### src/rtl/dvs_ravens_pkg.sv
// Shared constants and helpers for the DVS event path: event width, FIFO geometry
// and the request-index width helper used by the FIFO write-bus arbiter.
package dvs_ravens_pkg;

  localparam int unsigned EVENT_BITS     = 24;
  localparam int unsigned NUM_FIFO_REQ   = 4;
  localparam int unsigned FIFO_DEPTH     = 128;
  localparam int unsigned FIFO_FREE_BITS = $clog2(FIFO_DEPTH) + 1;

  typedef logic [EVENT_BITS-1:0] event_t;

  // Index width for n requesters; a single requester still needs one bit.
  function automatic int unsigned idx_bits(input int unsigned n);
    return (n > 1) ? $clog2(n) : 1;
  endfunction

endpackage

### src/rtl/dvs_rr_pick.sv
// Combinational round-robin search: first eligible requester after ptr, wrapping,
// reported as one-hot, as an index, and with a valid flag.
module dvs_rr_pick #(
  parameter int unsigned NUM_REQ  = dvs_ravens_pkg::NUM_FIFO_REQ,
  parameter int unsigned IDX_BITS = dvs_ravens_pkg::idx_bits(NUM_REQ)
) (
  input  logic [NUM_REQ-1:0]  eligible,
  input  logic [IDX_BITS-1:0] ptr,
  output logic [NUM_REQ-1:0]  onehot,
  output logic [IDX_BITS-1:0] idx,
  output logic                valid
);

  import dvs_ravens_pkg::*;

  // Offsets 1..NUM_REQ visit ptr+1 first and ptr itself last.
  always_comb begin
    logic [IDX_BITS-1:0] cand;
    onehot = '0;
    idx    = '0;
    valid  = 1'b0;
    cand   = '0;
    for (int unsigned k = 1; k <= NUM_REQ; k++) begin
      cand = IDX_BITS'((32'(ptr) + k) % NUM_REQ);
      if (!valid && eligible[cand]) begin
        valid        = 1'b1;
        idx          = cand;
        onehot[cand] = 1'b1;
      end
    end
  end

endmodule

### src/rtl/dvs_fifo_bus_arbiter.sv
// Round-robin arbiter for the shared event-FIFO write bus: one-hot grant pulses,
// credit check against FIFO free space, registered write mux, counter and error flag.
module dvs_fifo_bus_arbiter #(
  parameter int unsigned NUM_REQ    = dvs_ravens_pkg::NUM_FIFO_REQ,
  parameter int unsigned EVENT_BITS = dvs_ravens_pkg::EVENT_BITS,
  parameter int unsigned FREE_BITS  = dvs_ravens_pkg::FIFO_FREE_BITS
) (
  input  logic                          clk,
  input  logic                          rst,
  input  logic                          enable,
  input  logic [NUM_REQ-1:0]            req,
  output logic [NUM_REQ-1:0]            grant,
  input  logic [NUM_REQ-1:0]            req_wr_en,
  input  logic [NUM_REQ*EVENT_BITS-1:0] req_event,
  input  logic [FREE_BITS-1:0]          fifo_free,
  output logic                          fifo_wr_en,
  output logic [EVENT_BITS-1:0]         fifo_wdata,
  output logic [31:0]                   write_count,
  output logic                          proto_err
);

  import dvs_ravens_pkg::*;

  localparam int unsigned IDX_BITS = idx_bits(NUM_REQ);

  logic [IDX_BITS-1:0]   ptr;
  logic [NUM_REQ-1:0]    grant_d;

  logic [NUM_REQ-1:0]    eligible_c;
  logic [NUM_REQ-1:0]    pick_onehot_c;
  logic [IDX_BITS-1:0]   pick_idx_c;
  logic                  pick_valid_c;
  logic [1:0]            pending_c;
  logic                  credit_ok_c;
  logic [NUM_REQ-1:0]    wr_hit_c;
  logic [EVENT_BITS-1:0] wr_data_c;
  logic                  multi_wr_c;
  logic                  stray_wr_c;
  logic                  grant_ok_c;

  // A requester keeps req high through its grant cycle, so mask it for that cycle.
  assign eligible_c = req & ~grant;

  // Writes already committed but not yet visible in fifo_free.
  assign pending_c   = 2'(|grant) + 2'(|req_wr_en) + 2'(fifo_wr_en);
  assign credit_ok_c = (fifo_free > FREE_BITS'(pending_c));
  assign grant_ok_c  = enable && pick_valid_c && credit_ok_c;

  dvs_rr_pick #(
    .NUM_REQ  (NUM_REQ),
    .IDX_BITS (IDX_BITS)
  ) u_pick (
    .eligible (eligible_c),
    .ptr      (ptr),
    .onehot   (pick_onehot_c),
    .idx      (pick_idx_c),
    .valid    (pick_valid_c)
  );

  // Only writes matching last cycle's grant are accepted; anything else is dropped.
  assign wr_hit_c   = req_wr_en & grant_d;
  assign multi_wr_c = ($countones(req_wr_en) > 1);
  assign stray_wr_c = |(req_wr_en & ~grant_d);

  always_comb begin
    wr_data_c = '0;
    for (int unsigned i = 0; i < NUM_REQ; i++) begin
      if (wr_hit_c[i]) begin
        wr_data_c = wr_data_c | req_event[i*EVENT_BITS +: EVENT_BITS];
      end
    end
  end

  always_ff @(posedge clk) begin
    if (rst) begin
      grant       <= '0;
      ptr         <= IDX_BITS'(NUM_REQ - 1);
      grant_d     <= '0;
      fifo_wr_en  <= 1'b0;
      fifo_wdata  <= '0;
      write_count <= '0;
      proto_err   <= 1'b0;
    end else begin
      if (grant_ok_c) begin
        grant <= pick_onehot_c;
        ptr   <= pick_idx_c;
      end else begin
        grant <= '0;
      end

      grant_d    <= grant;
      fifo_wr_en <= |wr_hit_c;
      if (|wr_hit_c) begin
        fifo_wdata <= wr_data_c;
      end

      if (fifo_wr_en && (write_count != 32'hFFFF_FFFF)) begin
        write_count <= write_count + 32'd1;
      end

      if (multi_wr_c || stray_wr_c) begin
        proto_err <= 1'b1;
      end
    end
  end

endmodule

### config.mk
export PLATFORM = asap7
export DESIGN_NAME = dvs_fifo_bus_arbiter
export DESIGN_NICKNAME = d
export VERILOG_FILES = /design/src/rtl/dvs_ravens_pkg.sv /design/src/rtl/dvs_rr_pick.sv /design/src/rtl/dvs_fifo_bus_arbiter.sv
export SDC_FILE = /design/constraint.sdc
export NUM_CORES = 1
export LEC_CHECK = 0
export ABC_AREA = 1
export BUFFER_PORTS_ARGS = -buffer_cell BUFx2_ASAP7_75t_R
export CAP_MARGIN = 30
export CORE_MARGIN = 1
export CORE_UTILIZATION = 42
export CORNER = BC
export CTS_CLUSTER_DIAMETER = 5
export CTS_CLUSTER_SIZE = 12
export DETAILED_ROUTE_END_ITERATION = 16
export GPL_TIMING_DRIVEN = 0
export PLACE_DENSITY = 0.74
export SYNTH_ARGS = -nofsm -noshare
export SYNTH_HDL_FRONTEND = slang
export SYNTH_SLANG_ARGS = --single-unit
### constraint.sdc
# times in ps, capacitances in fF
create_clock -name clk -period 370 [get_ports clk]
set_input_delay 74 -clock clk [delete_from_list [all_inputs] [get_ports clk]]
set_output_delay 74 -clock clk [all_outputs]
set_load 0.5 [all_outputs]
After elaboration in Yosys (flattened, before gate mapping)

Cells that the tools add are included.

Bits in registers: 68
Output and inout port bits: 62
Word-level logic and storage cells: 91

Add/subtract/negate cells: 10
$lt $le $gt $ge: 10
Equality and inequality tests: 1
Mux-type cells: 32
Bitwise logic cells: 12
Reduce and logical (&&, ||, !) cells: 19

Operator list:

| operator              | count |
|---|---|
| $mux 24               | 4 |
| $or 24x24->24         | 3 |
| $add 32x1->32 const B | 1 |
| $ne 32x32->1 const B  | 1 |
| $mux 4                | 4 |
| $reduce_or 4->1       | 4 |
| $and 4x4->4           | 3 |
| $lt 2x3->1 const B    | 4 |
| $mux 1                | 12 |
| $or 4x4->4            | 3 |
| $logic_and 1x1->1     | 10 |
| $bmux 1 s2            | 4 |
| $demux 1 s2           | 4 |
| $ge 2x1->1 const B    | 4 |
| $gt 8x2->1            | 1 |
| $mux 2                | 4 |
| $not 4->4             | 2 |
| $add 1x1->2           | 3 |
| $add 2x1->2 const B   | 2 |
| $add 2x2->2 const B   | 2 |
| $add 2x2->3           | 1 |
| $gt 3x1->1 const B    | 1 |
| $logic_not 1->1       | 3 |
| $add 2x1->2           | 1 |
| other kinds (3)       | 3 |

Depth between registers and ports, before layout

Gate-level depths: netlist of run 1.

Word-level depth: 18
Mapped depth: 11

By module

From an unflattened synthesis of run 1, not the netlist that was laid out.

Cell total of the unflattened synthesis: 610
Area total of the unflattened synthesis: 73.323 sq um

By module, submodules not included:

| module               | times used | cells an instance | area an instance (sq um) |
|---|---|---|---|
| dvs_fifo_bus_arbiter | 1          | 525               | 64.589 |
| dvs_rr_pick          | 1          | 85                | 8.733 |

Worst setup path before layout of run 1

OpenSTA, ideal clock, no wires.

Path kind: input -> register
Start: input port req_wr_en[2]
End: register fifo_wdata[0]
Library setup time: 13.9 ps
Arrival time: 217.8 ps
Data required time: 356.1 ps
Slack: 138.3 ps
Stages: 8
Path buffers: 2
Cell sequence: BUFx2 > INVx1 > NOR2x1 > OR4x1 > INVx2 > BUFx3 > NAND2x1 > AOI21x1

Word-level cells in the longest chain between the ends: 4

Ends and longest elaborated chain:

| element              | RTL line                   | source |
|---|---|---|
| from (decl)          | dvs_fifo_bus_arbiter.sv:13 | `input logic [NUM_REQ-1:0] req_wr_en,` |
| $and 4x4->4 *        | dvs_fifo_bus_arbiter.sv:61 | `assign wr_hit_c = req_wr_en & grant_d;` |
| $mux 24              | dvs_fifo_bus_arbiter.sv:68 | `if (wr_hit_c[i]) begin` |
| $or 24x24->24        | dvs_fifo_bus_arbiter.sv:69 | `wr_data_c = wr_data_c \| req_event[i*EVENT_BITS +: EVENT_BITS];` |
| $mux 24              | dvs_fifo_bus_arbiter.sv:68 |  |
| to (signal assigned) | dvs_fifo_bus_arbiter.sv:94 | `fifo_wdata <= wr_data_c;` |
| to (decl)            | dvs_fifo_bus_arbiter.sv:17 | `output logic [EVENT_BITS-1:0] fifo_wdata,` |

Mark *: on every way between the ends. The rest lies on a longest branch, timed or not.
A chain may end at the register's enable or synchronous reset.

Worst setup path in the final report of run 1

Start: register write_count[4]
End: register write_count[28]

Word-level cells in the longest chain between the ends: 2

Ends and longest elaborated chain:

| element                                                               | RTL line                   | source |
|---|---|---|
| from (decl)                                                           | dvs_fifo_bus_arbiter.sv:18 | `output logic [31:0] write_count,` |
| from (signal assigned)                                                | dvs_fifo_bus_arbiter.sv:98 | `write_count <= write_count + 32'd1;` |
| parallel branches: the longest is 2 deep, another holds $add 32x1->32 | -                          |  |

Several ways; the timed one is not identified.

==> results.yml, run 1 <==
layout:
  diodes: 0
  fin_nets: 870
  drive_gt1_share_pct: 36.58
  syn_to_final_growth_pct: 25.75
  multiInputGateArea_sq_um: 42.63
  seqCellArea_sq_um: 19.83
  fillers: 889
clock_network:
  clk_pin_slew_ps: 17
  cts_hold_buf: 0
  clock_sinks: 68
  h-tree-depth: 3
  root_buffer: "BUFx4"
  cts_tree: "done"
  cts_resized: 0
  clk_path_buf_depth: 2
  cts_setup_buffers: 0
  clk_latency_ps: 47
  cts_buffers: 9
worst_setup_path:
  regToRegEndpoint: "write_count[28]"
  crit_type: "flip-flop to flip-flop"
  r2r_start: "write_count[4]"
  reg2reg_slack_ps: 141
  cpPeakStageDelay_ps: 50
  worst_r2r_path_depth: 10
  cp.required_ps: 408
  path_delay_family: "simple AND/OR/NAND/NOR gates"
  path_common_cell: "NOR2x2"
  start_kind: "flip-flop"
  crit_fanout: 10
  crit_chain: "NOR2x2 > NAND2x2 > NOR2x2 > NAND2x2 > OAI21x1 > BUFx6f > NOR2x2 > NAND3x1 > AND2x2 > NOR2x2"
  crit_path_top_delay_cell: "DFFHQNx1"
  end_kind: "flip-flop"
  crit_buf_inv: 1
  critPathArrivalTime_ps: 267
synth:
  yosysSeqAreaShare_pct: 28.85
  syn-num-nets: 685
  synthTopCellsByArea: "DFFHQNx1 29%, AOI21x1 9.5%, NAND2x1 9.4%"
  synth.avg_cell_area_sq_um: 0.1206
  synth_area_sq_um: 68.73
  ys.flop_type: "DFFHQNx1"
  ys_seq_elements: 68
  yosysWarnings: 1
  synth_cells: 570
  synthArstFlopShare_pct: 0
  yosysUniqueCellTypes: 30
  synth.top_cell.area_share_pct: 28.85
  synth_top_cell_by_area: "DFFHQNx1"
floorplanning:
  fp.coreArea_sq_um: 161.7
  initial_utilization_pct: 42.50
  die_h_um: 14.79
  design.die.area_sq_um: 218.8
  die-width_um: 14.79
  boundaryPins: 177
  core.rowCount: 47
pwr:
  power_uw: 839.6
  power.density_nw_per_um2: 9714
  power.leakage_uw: 0.05147
  irDropWorstVdd_mv: 2.601
status:
  status: "completed"
timing:
  fin_crit_sh_pct: 62.00
  hold_viol_final: 0
  finalSetupViolCount: 0
  fin_crit_ps: 229.4
  rsz0062_at_grt: "no"
  drv_slew: 0
  relSlewSlack_pct: 81.39
  timing.fmax_mhz: 4359
  tns_ps: 0
  clock_skew_ps: 2.612
  tightestPinTransition_ps: 59.55
route:
  drcViolationCount: 0
  num_vias: 5742
  viasPerCell: 6.724
  drtPass1Iterations: 6
  drt-initial-drc-count: 116
  wl_per_cell_um: 2.014
  routed_wl_mm: 1.720
  ant_nets: 0
placement:
  gp_routability_congestion: 0.6096
  port_buffers: 174
  hpwlAfterDp_mm: 1.445
hold_path:
  min-delay-start: "write_count[31]"
  hp-class: "flip-flop to flip-flop"
  whs_path_depth: 1
  min_to: "write_count[31]"
grt:
  grt_pass1_vias: 5713
  grtUsageTotal_pct: 9.703
  overflow: 0
  grt_pass1_wl_mm: 2.683
  grt_max_degree: 12
flow_run:
  drv_cap: 0
-- how the worst max path moves through the flow --
stage                   start              end  cells after the start
3_3_place_gp     req_wr_en[2]   fifo_wdata[12]                      8
4_1_cts        write_count[4]  write_count[28]                     10
3_5_place_dp     req_wr_en[2]    fifo_wdata[1]                      8
5_1_grt        write_count[1]   write_count[2]                     11
2_1_floorplan    req_wr_en[2]    fifo_wdata[0]                      8
6_report       write_count[4]  write_count[28]                     10
-- layout make-up --
type | instances | area share [%]
buffer | 25 | 2.412
timing repair buffer | 174 | 14.68
clock buffer | 15 | 2.547
sequential | 68 | 22.94
multi-input combinational | 384 | 49.33
clock inverter | 1 | 0.08435
inverter | 93 | 4.841
tap | 94 | 3.171
-- worst register-to-register path, stage by stage, from the launching register on --
cell      delay (ps)
DFFHQNx1          50
NOR2x2            20
NAND2x2           21
NOR2x2            15
NAND2x2           14
OAI21x1           18
BUFx6f            25
NOR2x2            19
NAND3x1           13
AND2x2            20
NOR2x2             7
-- synthesized netlist by cell type (6+ instances only) --
cell / n
AOI221x1: 24
NOR2x2: 12
NAND2x1: 74
AND2x2: 22
OAI21x1: 24
NOR2x1: 58
AND3x1: 24
NAND3x1: 11
NOR3x1: 8
DFFHQNx1: 68
AOI21x1: 56
AO32x1: 24
BUFx2: 19
AO21x1: 12
OA21x2: 10
NAND2x2: 7
INVx1: 87
OR4x1: 6
-- cells in the final DEF (no fill, tap or decap), drive strengths merged, types with 2 or more instances in the layout --
master,Yosys,final
OA21,10,10
BUF,25,214
AND2,22,22
AOI211,2,2
OR2,2,2
NOR3,8,8
XOR2,2,2
AOI21,56,56
OR4,6,6
AO32,24,24
OA211,2,2
AND3,24,24
AO21,12,12
OAI21,24,24
NAND2,81,81
AOI221,24,24
DFFHQN,68,68
INV,93,94
NOR2,70,70
NAND3,11,11
-- metal layers --
layer	wire, um	vias up	GRT usage (%)
M7	0	-	0
M2	601	3000	20.22
M6	0	0	0
M4	179	110	2.344
M3	823	350	19.95
M1	-	2282	-
M5	116	0	4.669
-- cells by family after synthesis --
kind of cell              synth area share (%)
and+or+nand+nor                          32.71
AOI/OAI and AO/OA                        28.85
buffers and inverters                    9.122
xor gates and xnor gates                0.4667
DFF                                      28.85
-- stage by stage --
stage	util, %	worst slack [ps]	instances	hold WS, ps	area (sq um)
floorplan	-	138.3	570	39.13	68.73
global placement	52.04	118.9	838	40.14	84.16
detailed placement	52.04	116.0	838	40.48	84.16
CTS	53.44	141.7	854	40.28	86.43
global route	53.44	129.9	854	39.40	86.43
finish	53.44	140.6	854	41.09	86.43
-- where the power goes --
group / internal [uW] / switching [uW]
Combinational: 106 / 166
Sequential: 302 / 7.99
Clock: 156 / 102
-- sequential cells by signal (all words and copies together), names as in the netlist --
| signal | cells |
|---|---|
| write_count | 32 |
| grant | 4 |
| fifo_wr_en | 1 |
| proto_err | 1 |
| grant_d | 4 |
| fifo_wdata | 24 |
| ptr | 2 |
(Power assumes the default switching activity.)
==> run 2, diff against run 1 <==
- ABC_AREA: 1 -> 0
- PLACE_DENSITY: 0.74 -> 0.79
- clock period: 370 -> 200 ps (I/O delays scaled with it)
==> run 2 against run 1 <==
Effect of this change: the flow now finishes with violations (setup timing); synthesized cell count shrank 22%; critical path depth shrank 3; sequential share of layout area grew 2.8 points; power grew 46%; maximum frequency grew 4.8%; via count shrank 8.6%; largest cell class unchanged.
==> results.yml, run 2 <==
worst_setup_path:
  path_common_cell: "OR4x1"
  crit_chain: "OR4x1 > OR4x1 > OA211x2 > BUFx6f > AND2x4 > AND4x2 > AOI211x1"
  end_kind: "flip-flop"
  critPathArrivalTime_ps: 253
  regToRegEndpoint: "write_count[26]"
  crit_cells: 7
  crit_type: "flip-flop to flip-flop"
  r2r_start: "write_count[24]"
  crit_buf_inv: 1
  crit_fanout: 5
  critPathCapture: "write_count[26]"
  critPathLaunch: "write_count[24]"
  worst_r2r_path_depth: 7
  reg2reg_slack_ps: -19
  path_delay_family: "simple AND/OR/NAND/NOR gates"
  cpPeakStageDelay_ps: 49
  crit_path_top_delay_cell: "DFFHQNx2"
  cp.required_ps: 234
  start_kind: "flip-flop"
route:
  drtPass1Iterations: 4
  ant_nets: 0
  drt-initial-drc-count: 133
  num_vias: 5246
  wl_per_cell_um: 2.093
  routed_wl_mm: 1.593
  viasPerCell: 6.894
  drcViolationCount: 0
layout:
  syn_to_final_growth_pct: 39.44
  fin_util_pct: 59.60
  final_common_cell: "BUFx2"
  most-common-layout-cells: "198 x BUFx2, 75 x INVx1, 61 x DFFHQNx1, 42 x AND2x2, 39 x BUFx3"
  drive_gt1_share_pct: 51.55
  top_regs: "write_count: 32 flops, fifo_wdata: 24 flops"
  largest_register_ffs: 32
  diodes: 0
  regMostFlops: "write_count"
  fin_nets: 787
  fin_area_sq_um: 77.38
clock_network:
  cts_hold_buf: 0
  cts_buffers: 9
  clk_pin_slew_ps: 17
  h-tree-depth: 3
  clock_sinks: 68
  root_buffer: "BUFx4"
  clk_path_buf_depth: 2
  cts_tree: "done"
  clk_latency_ps: 46
pwr:
  irDropWorstVdd_mv: 5.570
  power.leakage_uw: 0.05439
  power.density_nw_per_um2: 15850
  power_uw: 1226
synth:
  yosysUniqueCellTypes: 36
  yosysWarnings: 1
  ys.flop_type: "DFFHQNx1"
  synth_cells: 444
  netlist_top_cells_count: "75 x INVx1, 68 x DFFHQNx1, 42 x AND2x2, 30 x AO21x1"
  post-synth-top-count-cell: "INVx1"
  syn-num-nets: 559
  ys_seq_elements: 68
  synth_area_sq_um: 55.49
  synth_top_cell_by_area: "DFFHQNx1"
  synthArstFlopShare_pct: 0
  synthTopCellsByArea: "DFFHQNx1 36%, AO221x1 6.8%, AND2x2 6.6%"
  synth.avg_cell_area_sq_um: 0.1250
  synth.top_cell.area_share_pct: 35.73
  yosysSeqAreaShare_pct: 35.73
timing:
  hold_viol_final: 0
  tightestPinTransition_ps: 52.47
  rsz0062_at_grt: "yes"
  fin_crit_ps: 218.9
  drv_slew: 0
  setup_ws_ps: -18.90
  relSlewSlack_pct: 83.60
  finalSetupViolCount: 29
  holdWs_ps: 11.98
  fin_crit_sh_pct: 109.4
  timing.fmax_mhz: 4568
  clock_skew_ps: 2.963
grt:
  grt_use_m4_pct: 3.047
  overflow: 0
  busiest_layer: "M2"
  grt_util_m3_pct: 19.93
  grt_max_degree: 12
  grt_pass1_wl_mm: 2.419
  grt_pass1_vias: 5100
  grt_util_m2_pct: 22.32
  grtUsageTotal_pct: 10.44
status:
  status: "finished, violations left"
  violations: "setup timing"
floorplanning:
  boundaryPins: 177
  die-width_um: 13.49
  initial_utilization_pct: 42.74
  design.die.area_sq_um: 182.1
  fp.coreArea_sq_um: 129.8
  die_h_um: 13.49
  core.rowCount: 42
placement:
  port_buffers: 175
  dpl_cell_area_sq_um: 70.80
  gp_routability_congestion: 0.5979
  hpwlAfterDp_mm: 1.206
  post-place-ws_ps: -29.20
hold_path:
  hp-class: "input pin to flip-flop"
flow_run:
  drv_cap: 0
-- run 2: cell count changes in the layout (fill, tap and decap cells not counted), moves of 18 or more --
cell	change
AOI221x1	-23
BUFx3	+36
NAND2x1	-65
AO221x1	+26
NOR2x1	-44
AO21x1	+18
AND2x2	+20
AOI21x1	-48
-- run 2: logic make-up after synthesis --
group,synth area share [%]
and+or+nand+nor,25.46
AOI/OAI and AO/OA,25.85
buffers and inverters,9.354
DFF,35.73
xor gates and xnor gates,3.600
-- run 2: metal layers --
metal / routed length, um / up-vias
M1: - / 2021
M5: 130 / 0
M7: 0 / -
M3: 710 / 467
M6: 0 / 0
M2: 549 / 2639
M4: 202 / 119
-- run 2: layout make-up --
type	count	area [sq um]
Fill cell	653	52.44
Multi-Input combinational cell	277	30.73
Sequential cell	68	19.93
Timing Repair Buffer	217	16.53
Inverter	75	3.281
Clock buffer	16	2.479
Tap cell	84	2.449
Buffer	24	1.968
-- run 2: stage by stage --
step	TNS, ps	cells
after floorplan	-260.0	444
after global placement	-637.2	703
after detailed placement	-704.1	703
after CTS	-268.7	744
after global routing	-459.3	761
final	-329.4	761
-- run 2: report_power, final --
part	leakage, uW	switching, uW	total, uW	internal [uW]
logic	0.0407	84.2	183	98.3
registers	0.0115	5.21	533	528
clock network	0.00219	185	511	326
-- run 2: worst min-delay path by stage --
stage | start | end | slack, ps | cells past startpoint
floorplan | write_count[31] | write_count[31] | 36 | 1
global placement | write_count[31] | write_count[31] | 38 | 1
detailed placement | write_count[31] | write_count[31] | 38 | 1
CTS | rst | write_count[8] | 12 | 2
global route | rst | write_count[8] | 10 | 2
finish | rst | write_count[8] | 12 | 2
-- run 2: repair_timing --
| action | CTS | global route |
|---|---|---|
| pin swaps | 7 | 12 |
| setup buffers | 23 | 17 |
| setup endpoints to repair | 30 | 35 |
| gates cloned | 2 | 0 |
| gates resized for setup | 9 | 6 |
==> run 3, diff against run 2 <==
- BUFFER_PORTS_ARGS: -buffer_cell BUFx2_ASAP7_75t_R -> -buffer_cell BUFx3_ASAP7_75t_R
- CORE_ASPECT_RATIO: default -> 1.5
==> run 3 against run 2 <==
Effect of this change: critical path depth unchanged; sequential share of layout area is 0.98 points lower; flip-flop and latch count unchanged; largest cell class unchanged; via count is 0.40% lower; critical path type unchanged; the flow still finishes with violations (setup timing); sequential power hardly changed; power is 4.7% lower; final cell count rose by 2.4%; non-clock buffer count unchanged; count of clock-buffer cells in the layout down 6; final area is 3.9% higher; largest power group unchanged.
==> results.yml, run 3 (synthesized netlist as in run 2, its figures left out) <==
floorplanning:
  fp.coreArea_sq_um: 128.6
  core.rowCount: 51
  die-width_um: 11.39
  boundaryPins: 177
  design.die.area_sq_um: 183.0
  initial_utilization_pct: 43.14
  die_h_um: 16.08
worst_setup_path:
  path_delay_family: "simple AND/OR/NAND/NOR gates"
  crit_type: "flip-flop to flip-flop"
  crit_fanout: 8
  critPathLaunch: "write_count[24]"
  path_common_cell: "OR4x1"
  crit_path_top_delay_cell: "DFFHQNx2"
  critPathArrivalTime_ps: 253
  r2r_start: "write_count[24]"
  end_kind: "flip-flop"
  regToRegEndpoint: "write_count[10]"
  cp.required_ps: 240
  reg2reg_slack_ps: -13
  crit_chain: "OR4x1 > OR4x1 > OA211x2 > BUFx6f > NAND2x1 > XNOR2x2 > NOR2x1"
  crit_buf_inv: 1
  cpPeakStageDelay_ps: 45
  start_kind: "flip-flop"
  worst_r2r_path_depth: 7
clock_network:
  h-tree-depth: 3
  clk_pin_slew_ps: 21
  cts_tree: "done"
  clk_path_buf_depth: 2
  root_buffer: "BUFx4"
  cts_buffers: 9
  clock_sinks: 68
  clk_latency_ps: 49
flow_run:
  drv_cap: 0
timing:
  hold_viol_final: 0
  timing.fmax_mhz: 4698
  rsz0062_at_grt: "yes"
  finalSetupViolCount: 24
  fin_crit_ps: 212.8
  drv_slew: 0
  setup_ws_ps: -12.85
  tightestPinTransition_ps: 51.53
  relSlewSlack_pct: 83.90
  fin_crit_sh_pct: 106.4
  clock_skew_ps: 3.521
  holdWs_ps: 9.445
hold_path:
  min_to: "write_count[23]"
  hp-class: "input pin to flip-flop"
  min-delay-start: "rst"
  whs_path_depth: 2
status:
  violations: "setup timing"
  status: "finished, violations left"
layout:
  regMostFlops: "write_count"
  fin_area_sq_um: 80.38
  fin_util_pct: 62.48
  final_common_cell: "BUFx3"
  syn_to_final_growth_pct: 44.85
  stdcell_count: 779
  fin_nets: 787
  fillers: 670
  most-common-layout-cells: "213 x BUFx3, 75 x INVx1, 62 x DFFHQNx1, 42 x AND2x2, 30 x AO21x1"
  diodes: 0
  drive_gt1_share_pct: 51.55
  top_regs: "write_count: 32 flops, fifo_wdata: 24 flops"
  largest_register_ffs: 32
placement:
  dpl_cell_area_sq_um: 73.88
  dpl.cell_count: 721
  port_buffers: 175
  hpwlAfterDp_mm: 1.273
  gp_routability_congestion: 0.5606
pwr:
  irDropWorstVdd_mv: 4.315
  power.leakage_uw: 0.05839
  power.density_nw_per_um2: 14540
route:
  num_vias: 5225
  routed_wl_mm: 1.655
  drcViolationCount: 0
  drtPass1Iterations: 4
  wl_per_cell_um: 2.125
  drt-initial-drc-count: 116
  ant_nets: 0
  viasPerCell: 6.707
grt:
  grtUsageTotal_pct: 10.76
  grt_max_degree: 15
  grt_pass1_vias: 5176
  grt_pass1_wl_mm: 2.479
  overflow: 0
## run 3: cell types whose count changed in the layout (fill, tap and decap cells not counted), sizes merged
| cell | previous run | this run |
|---|---|---|
| INV | 75 | 80 |
| BUF | 257 | 251 |
| CKINVDC | 0 | 1 |
## run 3: what timing repair did
item | in CTS | in global routing
pin swaps | 10 | 11
cloned | 1 | 0
endpoints found under the setup margin | 30 | 32
gates resized for setup | 6 | 10
hold buffers | 0 | 0
setup buffers | 37 | 4
## run 3: cell type report
cell class              instances  area (sq um)  share of cell area (%)
plain buffers                  24         1.910                   2.376
clock buffers                  10         1.356                   1.687
clock inverters                 6        0.8602                   1.070
inverters                      75         3.281                   4.081
multi-input cells             277         30.84                   38.36
flip-flops and latches         68         19.92                   24.78
well taps                     102         2.974                   3.700
repair buffers                217         19.25                   23.94
## run 3: metal layers
layer  vias up  track usage, %  wire, um
M1        2024               -         -
M2        2695           20.00       498
M3         410           23.45       835
M4          94           3.710       218
M5           2           4.860       102
M6           0               0         0
M7           -               0         0
## run 3: how the worst max path moves through the flow
stage / endpoint / slack (ps) / depth (start not counted)
3_5_place_dp: write_count[14] / -30 / 7
2_1_floorplan: write_count[14] / -19 / 7
6_report: write_count[10] / -13 / 7
5_1_grt: write_count[26] / -18 / 8
3_3_place_gp: write_count[14] / -28 / 7
4_1_cts: write_count[26] / -11 / 8
## run 3: power by group
group	leakage (uW)	switching (uW)	internal [uW]
registers	0.0114	5.25	526
clock network	0.00166	233	200
logic	0.0453	85.9	118
## run 3: metrics by stage
step / power, uW / setup TNS [ps] / setup slack (ps)
6_report: 1168 / -170.3 / -12.85
5_1_grt: 1193 / -333.6 / -18.16
4_1_cts: 1169 / -152.7 / -10.53
3_5_place_dp: 751.3 / -631.0 / -30.08
3_3_place_gp: 748.9 / -582.8 / -28.36
2_1_floorplan: 656.0 / -260.0 / -18.60
